## config.mk

```make
export PLATFORM = asap7
export DESIGN_NAME = instr_encoder
export DESIGN_NICKNAME = d
export VERILOG_FILES = /design/src/rtl/instr_encoder.sv
export SDC_FILE = /design/constraint.sdc
export NUM_CORES = 1
export LEC_CHECK = 0
export ABC_AREA = 1
export BUFFER_PORTS_ARGS = -buffer_cell BUFx2_ASAP7_75t_R
export CAP_MARGIN = 20
export CORE_ASPECT_RATIO = 0.8
export CORE_MARGIN = 1.2
export CORE_UTILIZATION = 50
export CORNER = BC
export CTS_BUF_LIST = BUFx16f_ASAP7_75t_R
export DETAILED_ROUTE_END_ITERATION = 8
export PLACE_DENSITY = 0.89
export RECOVER_POWER = 50
export SLEW_MARGIN = 20
export SYNTH_ARGS = -nofsm -noshare
export SYNTH_HDL_FRONTEND = slang
export SYNTH_SLANG_ARGS = --single-unit
```

## constraint.sdc

```tcl
# times in ps, capacitances in fF
create_clock -name clk -period 370 [get_ports clk]
set_clock_uncertainty 20 [all_clocks]
set_input_delay 18.5 -clock clk [delete_from_list [all_inputs] [get_ports clk]]
set_output_delay 18.5 -clock clk [all_outputs]
set_load 10 [all_outputs]
```

## src/rtl/instr_encoder.sv

```systemverilog
// Sequential MIPS instruction encoder: packs class/field requests into 32-bit words
// and streams them to consecutive imem word addresses starting at BASE.
module instr_encoder #(
  parameter int ADDR_W = 8,
  parameter int DEPTH  = 256,
  parameter int BASE   = 0
) (
  input  logic              clk,
  input  logic              rst_n,
  input  logic              start,
  input  logic              stop,
  input  logic              in_valid,
  output logic              in_ready,
  input  logic [2:0]        in_class,
  input  logic [2:0]        in_func,
  input  logic [4:0]        in_rs,
  input  logic [4:0]        in_rt,
  input  logic [4:0]        in_rd,
  input  logic [15:0]       in_imm,
  input  logic [25:0]       in_target,
  output logic              imem_we,
  output logic [ADDR_W-1:0] imem_addr,
  output logic [31:0]       imem_wdata,
  output logic [ADDR_W:0]   count,
  output logic              full,
  output logic              err_illegal,
  output logic [1:0]        state_dbg
);

  // Handshake: a request is taken on a rising edge where in_valid && in_ready;
  // in_ready depends on registered state only, never on in_valid.

  typedef enum logic [1:0] {
    S_IDLE = 2'd0,
    S_RUN  = 2'd1,
    S_FULL = 2'd2
  } state_t;

  localparam logic [ADDR_W:0]   DEPTH_C = (ADDR_W+1)'(DEPTH);
  localparam logic [ADDR_W-1:0] BASE_C  = ADDR_W'(BASE);

  state_t            state, state_nx;
  logic              accept;
  logic              legal;
  logic              wr_go;
  logic [31:0]       enc;
  logic [5:0]        funct;
  logic [ADDR_W:0]   count_nx;
  logic              err_nx;

  // State register
  always_ff @(posedge clk or negedge rst_n) begin
    if (!rst_n) state <= S_IDLE;
    else        state <= state_nx;
  end

  // Next-state logic: start beats stop, stop beats filling up
  always_comb begin
    state_nx = state;
    if (start)                                   state_nx = S_RUN;
    else if (stop)                               state_nx = S_IDLE;
    else if (state == S_RUN && count_nx == DEPTH_C) state_nx = S_FULL;
  end

  // Outputs decoded from registered state
  always_comb begin
    in_ready  = (state == S_RUN) && (count < DEPTH_C);
    full      = (state == S_FULL);
    state_dbg = state;
  end

  always_comb begin
    legal = 1'b1;
    if (in_class > 3'd4)                         legal = 1'b0;
    else if (in_class == 3'd0 && in_func > 3'd4) legal = 1'b0;
  end

  assign accept = in_valid && in_ready;
  assign wr_go  = accept && legal;

  always_comb begin
    funct = 6'b100000;
    case (in_func)
      3'd1:    funct = 6'b100010;
      3'd2:    funct = 6'b100100;
      3'd3:    funct = 6'b100101;
      3'd4:    funct = 6'b101010;
      default: funct = 6'b100000;
    endcase
  end

  always_comb begin
    enc = 32'd0;
    case (in_class)
      3'd0:    enc = {6'b000000, in_rs, in_rt, in_rd, 5'b00000, funct};
      3'd1:    enc = {6'b100011, in_rs, in_rt, in_imm};
      3'd2:    enc = {6'b101011, in_rs, in_rt, in_imm};
      3'd3:    enc = {6'b000100, in_rs, in_rt, in_imm};
      3'd4:    enc = {6'b000010, in_target};
      default: enc = 32'd0;
    endcase
  end

  always_comb begin
    count_nx = count;
    err_nx   = err_illegal;
    if (start) begin
      count_nx = '0;
      err_nx   = 1'b0;
    end else begin
      if (wr_go)            count_nx = count + 1'b1;
      if (accept && !legal) err_nx   = 1'b1;
    end
  end

  always_ff @(posedge clk or negedge rst_n) begin
    if (!rst_n) begin
      count       <= '0;
      err_illegal <= 1'b0;
    end else begin
      count       <= count_nx;
      err_illegal <= err_nx;
    end
  end

  // Write pipeline drains independently of state so a word taken alongside stop/start still lands
  always_ff @(posedge clk or negedge rst_n) begin
    if (!rst_n) begin
      imem_we    <= 1'b0;
      imem_addr  <= '0;
      imem_wdata <= '0;
    end else begin
      imem_we <= wr_go;
      if (wr_go) begin
        imem_addr  <= BASE_C + count[ADDR_W-1:0];
        imem_wdata <= enc;
      end
    end
  end

endmodule

```

Word level (Yosys, flattened, before mapping)
Index checks and enable logic that the tools add are counted.

storage, ports and cells
  flip-flop bits (word level) = 53
  input bits = 68
  output and inout bits = 55

cells by class
  add/subtract/negate cells = 1
  magnitude comparators = 3
  equality and inequality tests = 11
  multiplexer cells = 11
  reductions and logical operators = 10

operators with widths
  operator               number
  $pmux W32 S5           1
  $mux W9                2
  $pmux W4 S4            1
  $eq A3 B2 Y1 const B   4
  $add A9 B1 Y9 const B  1
  $eq A9 B9 Y1 const B   1
  $lt A9 B9 Y1 const B   1
  $eq A3 B1 Y1 const B   2
  $eq A3 B3 Y1 const B   2
  $gt A3 B3 Y1 const B   2
  $logic_and A1 B1 Y1    6
  $mux W2                3
  $mux W1                4
  $logic_not A3 Y1       1
  $reduce_bool A3 Y1     1
  $eq A2 B1 Y1 const B   1
  $eq A2 B2 Y1 const B   1
  $reduce_bool A2 Y1     1
  $logic_not A1 Y1       1

Logic depth before layout (Yosys ltp)
Gate-level depths: netlist of the first run.

  depth after elaboration = 12
  depth in mapped cells = 13

Worst setup path after synthesis of the first run
No wires, ideal clock.

  kind = register -> register
  from = reg state[0], in the netlist state_dbg[0]
  to = reg state[1], in the netlist state_dbg[1]
  data arrival time = 212.9 ps
  data required time = 334.8 ps
  slack = 121.9 ps
  stages on the path, launching flop included = 13
  buffers on the path = 2
  path through = DFFASRHQNx1 > INVx3 > AND4x1 > BUFx3 > INVx2 > NOR2x2 > BUFx6f > NOR2x1 > OAI21x1 > NAND2x1 > NOR2x1 > NAND2x1 > AOI21x1

between the ends
  longest elaborated chain between the ends = 9

RTL lines
  item                                   RTL line  source
  start, declared                        42        state_t state, state_nx;
  start signal, assigned                 54        else state <= state_nx;
  $eq A2 B1 Y1 *                         62, 67
  $logic_and A1 B1 Y1                    67        in_ready = (state == S_RUN) && (count < DEPTH_C);
  $logic_and A1 B1 Y1                    78        assign accept = in_valid && in_ready;
  $logic_and A1 B1 Y1                    79        assign wr_go = accept && legal;
  $mux W9                                111       if (wr_go) count_nx = count + 1'b1;
  $mux W9                                107       if (start) begin
  $eq A9 B9 Y1                           62        else if (state == S_RUN && count_nx == DEPTH_C) state_nx = S_FULL;
  $logic_and A1 B1 Y1 *                  62
  $reduce_bool A3 Y1 (no source line) *  --

Every way passes the cells marked *; elsewhere a longest branch is shown, timed or not.
A chain may end at the register's enable or synchronous reset.

Worst setup path after layout of the first run
  from = reg state[1], in the netlist state_dbg[1]
  to = reg imem_wdata[14]

between the ends
  longest elaborated chain between the ends = 4

RTL lines
  item                  RTL line  source
  $eq A2 B1 Y1          67
  $logic_and A1 B1 Y1   67
  $logic_and A1 B1 Y1   78
  $logic_and A1 B1 Y1   79
  end signal, assigned  136       imem_wdata <= enc;
  end, declared         23        output logic [31:0] imem_wdata,

No other way between the ends.

==> results of run 1 <==
[power groups by stage]
stage / clock (mW) / sequential, mW / combinational, mW
global route: 0.214 / 0.203 / 0.275
detailed placement: 0 / 0.203 / 0.251
global placement: 0 / 0.203 / 0.249
CTS: 0.208 / 0.201 / 0.265
finish: 0.208 / 0.201 / 0.267
floorplan: 0 / 0.201 / 0.195
[area by class of cell]
type	instances	area (µm²)	area share [%]
Tap cell	60	1.75	2.82
Timing Repair Buffer	173	12.6	20.4
Tie cell	52	2.27	3.67
Multi-Input combinational cell	197	20.9	33.7
Clock buffer	5	1.60	2.59
Inverter	73	3.28	5.30
Sequential cell	51	19.3	31.2
Clock inverter	3	0.190	0.306
[routing by layer]
layer / track usage (%) / vias to the layer above / routed length [µm]
M4: 3.19 / 84 / 147
M1: - / 1458 / -
M3: 19.9 / 331 / 565
M7: 0 / - / 0
M2: 19.8 / 2007 / 349
M6: 0 / 0 / 0
M5: 4.63 / 0 / 84
[registers in the layout (all words and copies together), names as in the netlist]
signal / flops
count: 9
err_illegal: 1
imem_addr: 8
imem_wdata: 30
imem_we: 1
state_dbg: 2
[worst max-delay path: cells and delay by family (launching register included)]
kind,cells,cell delay (ps)
flops,1,55
buf+inv,2,71
compound gates,2,37
simple gates,2,97
[final timing paths]
check,startpoint,endpoint,slack (ps),cells after the start
setup / recovery,state_dbg[1],imem_wdata[14],64,6
max in group asynchronous,rst_n,imem_wdata[5],283,2
setup reg to reg,state_dbg[1],imem_wdata[14],64,6
min in group clk,in_target[15],imem_wdata[15],3,4
hold / removal,rst_n,state_dbg[0],3,2
hold reg to reg,imem_wdata[5],imem_wdata[5],19,1
[cell usage after synthesis, types with 2 or more instances]
| cell | instances |
|---|---|
| BUFx2 | 14 |
| NAND2x1 | 20 |
| INVx1 | 69 |
| AND2x2 | 4 |
| NOR3x1 | 3 |
| DFFASRHQNx1 | 51 |
| NAND3x1 | 7 |
| BUFx3 | 2 |
| BUFx6f | 3 |
| INVx3 | 2 |
| OA21x2 | 4 |
| AND4x1 | 4 |
| AO22x1 | 21 |
| AOI21x1 | 13 |
| INVx2 | 2 |
| AND3x1 | 7 |
| NOR2x1 | 41 |
| OAI21x1 | 21 |
| AO21x1 | 38 |
| AO221x1 | 4 |
| NOR2x2 | 3 |
| XOR2x2 | 4 |
[cells by family after synthesis]
kind of cell | Yosys count | synth area share, %
XOR/XNOR | 5 | 1.77
AO/OA/AOI/OAI | 102 | 24.7
other | 2 | 0.193
buffers and inverters | 92 | 10.9
AND/OR/NAND/NOR | 90 | 19.7
flip-flops | 51 | 42.8
[what timing repair did]
| item | 4_1_cts | 5_1_grt |
|---|---|---|
| hold buffers | 50 | 1 |
| setup endpoints to repair | 0 | 0 |
| hold endpoints to repair | 29 | 8 |
| setup buffers | 0 | 0 |
[per-stage QoR]
stage / hold WS, ps / utilization [%]
after floorplan: -18.4 / -
after global placement: 15.1 / 65.8
after detailed placement: 15.3 / 65.8
after CTS: 1.76 / 72.2
after global routing: 2.18 / 72.2
final: 2.56 / 72.2
==> run_results.csv, run 1 <==
group,metric,value,unit
global_route,grt_use_total,9.73,%
detailed_routing,wl_per_cell,1.86,µm
global_route,grt_pass1_wl,1790,µm
cells_and_area,fin_nets,621,
sta,timing.setup.tns,0,ps
cells_and_area,fin_area,61.9,µm²
synth,ys.flop_type,"DFFASRHQNx1",
detailed_routing,drt_iter0_markers,54,
floorplanning,row_count,30,
placed_design,io_buffers,121,
job,drv_cap,0,
global_route,grt_pass1_vias,3718,
synth,ys_top_cells_by_area,"DFFASRHQNx1, NOR2x1, AO21x1",
placed_design,place_inst,555,
synth,synth_area,45.2,µm²
clock_tree,cts-root-buf,"BUFx16f",
detailed_routing,firstDrtPassIters,3,
power_and_ir_drop,switching_power,0.280,mW
floorplanning,start_util,52.7,%
sta,worstMarginPinSlew,185,ps
cells_and_area,layout.cells.non_filler,614,
power_and_ir_drop,p_leak,29.4,nW
sta,post-route-period-util,82.7,%
synth,ys_ff_latch,51,
sta,setup_viol_count_final,0,
clock_tree,htree_levels,2,
clock_tree,tritoncts_num_sinks,51,
power_and_ir_drop,ir_worst_vdd,0.00661,V
synth,synth_cell_types,27,
hold_path,hp-class,"in2async",
sta,hold_viol_final,0,
cells_and_area,syn_to_final_growth,37.0,%
clock_tree,cts_resized,0,
outcome,status,"completed",
worst_setup_path,arrival,303,ps
placed_design,pre_cts_slack,72.1,ps
clock_tree,clockBufferDepth,2,
synth,yosys_warnings,1,
power_and_ir_drop,finalPower,0.676,mW
worst_setup_path,path_cells,"AND4x1 > INVx2 > NOR2x2 > BUFx3 > OA21x2 > AO21x1",
synth,synthArstFlopShare,100,%
detailed_routing,vias_per_cell,6.32,
floorplanning,dieArea,142,µm²
power_and_ir_drop,power.density,10900,mW/mm²
sta,worst_slack,63.8,ps
clock_tree,cts_tree,"done",
global_route,grt.overflow.total,0,
detailed_routing,drc,0,
detailed_routing,detail-route-antenna-nets,0,
cells_and_area,drive_gt1_share,36.3,%
synth,syn_avg_cell_area,0.132,µm²
sta,slew_headroom,42.1,%
power_and_ir_drop,power_frac_clock,30.7,%
global_route,grt_max_degree,52,
power_and_ir_drop,internal-power,0.396,mW
sta,slew_violations,0,
worst_setup_path,slowest_stage,"AND4x1",
detailed_routing,vias,3880,
worst_setup_path,cp-end-kind,"flip-flop",
synth,ys_seq_area_share,42.8,%
sta,period_needed,306,ps
synth,synthesis.instances,342,
worst_setup_path,max_stage_delay,59,ps
cells_and_area,final_common_cell,"BUFx2",
floorplanning,coreArea,85.7,µm²
sta,clock.fmax,3270,MHz
worst_setup_path,critPathLaunchType,"flip-flop",
floorplanning,die_x,13.0,µm
power_and_ir_drop,swShare,41.4,%
sta,rsz0062_at_grt,"false",
power_and_ir_drop,pwr-share-comb,39.5,%
clock_tree,cts.reportedPaths.clkPinSlew,10,ps
placed_design,post-dp-hpwl,821,µm
power_and_ir_drop,power_frac_seq,29.8,%
floorplanning,ios,123,
worst_setup_path,path_max_fanout,37,
placed_design,placed_area,56.4,µm²
clock_tree,clock_latency,33,ps
floorplanning,die_y,10.9,µm
synth,synth.top_cell.area_share,42.8,%
worst_setup_path,critPathKind,"reg2reg",
detailed_routing,drt-total-wl,1150,µm
worst_setup_path,worst_ep_required_time,367,ps
clock_tree,cts_buffers,5,
cells_and_area,most-common-layout-cells,"BUFx2, INVx1, DFFASRHQNx1, TIEHIx1, NOR2x1",
placed_design,gp_congestion,0.543,
cells_and_area,n_fill_cell,387,
cells_and_area,num_antenna_cells,0,
synth,synth_area_leader_cell,"DFFASRHQNx1",
Power figures use the tool's default switching activity.
==> run 2, diff against run 1 <==
- CORE_UTILIZATION: 50 -> 47
- PLACE_DENSITY: 0.89 -> 0.88
- clock period: 370 -> 266 ps (I/O delays scaled with it)
==> run_results.csv, run 2 (synthesis gave the netlist of run 1 again) <==
group,metric,value,unit
floorplanning,ios,123,
cells_and_area,syn_to_final_growth,44.3,%
worst_setup_path,critPathKind,"reg2reg",
floorplanning,row_count,31,
global_route,grt_pass1_wl,1900,µm
sta,worstMarginPinSlew,170,ps
worst_setup_path,path_depth,8,
worst_setup_path,cp_top_family,"simple AND/OR/NAND/NOR gates",
global_route,grt_max_degree,52,
detailed_routing,firstDrtPassIters,4,
sta,timing.setup.tns,0,ps
placed_design,io_buffers,121,
power_and_ir_drop,power.density,14900,mW/mm²
detailed_routing,drc,0,
worst_setup_path,arrival,265,ps
cells_and_area,largest_register,"imem_wdata",
global_route,grt_pass1_vias,3962,
clock_tree,clockBufferDepth,2,
detailed_routing,drt-total-wl,1210,µm
clock_tree,cts_tree,"done",
job,drv_cap,0,
power_and_ir_drop,p_leak,31.8,nW
clock_tree,cts_buffers,5,
worst_setup_path,timing.critical_path.buf_inv,4,
clock_tree,clock_latency,32,ps
sta,hold_ws,0.685,ps
worst_setup_path,worst_ep_required_time,274,ps
clock_tree,cts_resized,0,
detailed_routing,vias,4069,
detailed_routing,detail-route-antenna-nets,0,
clock_tree,cts_hold_buf,88,
sta,rsz0062_at_grt,"false",
detailed_routing,wl_per_cell,1.84,µm
cells_and_area,drive_gt1_share,40.9,%
sta,setup_viol_count_final,0,
sta,slew_headroom,46.9,%
floorplanning,coreArea,91.3,µm²
placed_design,post-dp-hpwl,857,µm
sta,period_needed,256,ps
hold_path,min_delay_path_depth,4,
sta,clock.fmax,3900,MHz
hold_path,hp-class,"in2reg",
worst_setup_path,max_stage_delay,45,ps
clock_tree,cts-root-buf,"BUFx16f",
sta,hold_viol_final,0,
clock_tree,cts.reportedPaths.clkPinSlew,11,ps
cells_and_area,fin_nets,663,
clock_tree,htree_levels,2,
cells_and_area,num_antenna_cells,0,
floorplanning,start_util,49.5,%
worst_setup_path,r2r_cells,8,
cells_and_area,most-common-layout-cells,"BUFx2, INVx1, DFFASRHQNx1, TIEHIx1, NOR2x1",
worst_setup_path,path_max_fanout,46,
sta,post-route-period-util,96.3,%
worst_setup_path,path_cells,"INVx3 > AND4x1 > INVx2 > NOR2x2 > BUFx6f > NOR2x1 > AO21x1 > BUFx2",
floorplanning,dieArea,149,µm²
cells_and_area,n_fill_cell,402,
placed_design,gp_congestion,0.578,
detailed_routing,vias_per_cell,6.18,
worst_setup_path,slowest_stage,"DFFASRHQNx1",
clock_tree,postCtsSetupRepairBufs,0,
sta,slew_violations,0,
global_route,grt.overflow.total,0,
cells_and_area,final_common_cell,"BUFx2",
outcome,status,"completed",
floorplanning,die_y,11.2,µm
clock_tree,tritoncts_num_sinks,51,
cells_and_area,biggestRegsByFlops,"imem_wdata x30, count x9, imem_addr x8",
floorplanning,die_x,13.4,µm
worst_setup_path,cp-end-kind,"flip-flop",
power_and_ir_drop,ir_worst_vdd,0.0111,V
detailed_routing,drt_iter0_markers,90,
cells_and_area,largest_reg_flops,30,
global_route,grt_use_total,9.74,%
worst_setup_path,critPathLaunchType,"flip-flop",
[run 2: cell types whose count changed in the layout (fill, tap and decap cells not counted)]
cell,before,now
INVx2,2,3
BUFx3,1,5
BUFx2,172,209
INVx3,4,2
INVx1,70,69
INVx5,0,1
INVx4,0,1
BUFx6f,0,1
[run 2: per-layer routing]
metal | up-vias | global-route usage (%) | routed length (µm)
M3 | 345 | 19.8 | 581
M7 | - | 0 | 0
M6 | 0 | 0 | 0
M1 | 1542 | - | -
M2 | 2091 | 20.3 | 389
M4 | 91 | 2.53 | 121
M5 | 0 | 5.02 | 117
[run 2: final cells by class]
| cell class | count | area, µm² | area share, % |
|---|---|---|---|
| Tap cell | 62 | 1.81 | 2.77 |
| Clock inverter | 3 | 0.248 | 0.380 |
| Sequential cell | 51 | 19.3 | 29.6 |
| Multi-Input combinational cell | 197 | 20.9 | 32.0 |
| Inverter | 73 | 3.28 | 5.03 |
| Clock buffer | 5 | 1.60 | 2.46 |
| Timing Repair Buffer | 215 | 15.8 | 24.2 |
| Tie cell | 52 | 2.27 | 3.49 |
[run 2: where the power goes]
part	leakage (nW)	total, mW	internal, mW	switching [mW]
sequential	5.47	0.279	0.253	0.0256
combinational	24.5	0.399	0.142	0.257
clock	1.81	0.297	0.178	0.119
[run 2: worst paths after layout]
path                            slack, ps          from              to
max in group asynchronous             186         rst_n  imem_wdata[14]
worst min register to register         19  imem_addr[0]    imem_addr[0]
worst max-delay path                   10  state_dbg[0]  imem_wdata[25]
worst max register to register         10  state_dbg[0]  imem_wdata[25]
min in group asynchronous               4         rst_n    state_dbg[0]
worst min-delay path                  0.7      in_rs[3]  imem_wdata[24]
[run 2: per-stage QoR]
stage          total power [mW]  std cells  area, µm²  setup slack (ps)  utilization (%)
2_1_floorplan             0.551        392       47.4              17.9                -
5_1_grt                   0.996        658       65.2              5.70             71.5
3_3_place_gp              0.632        562       57.0              19.7             62.4
4_1_cts                   0.970        658       65.2              15.7             71.5
6_report                  0.975        658       65.2              9.77             71.5
3_5_place_dp              0.635        562       57.0              14.5             62.4
[run 2: worst min-delay path: cells and delay by family]
family	cells	cell delay [ps]
compound gates	2	28
buf+inv	2	23
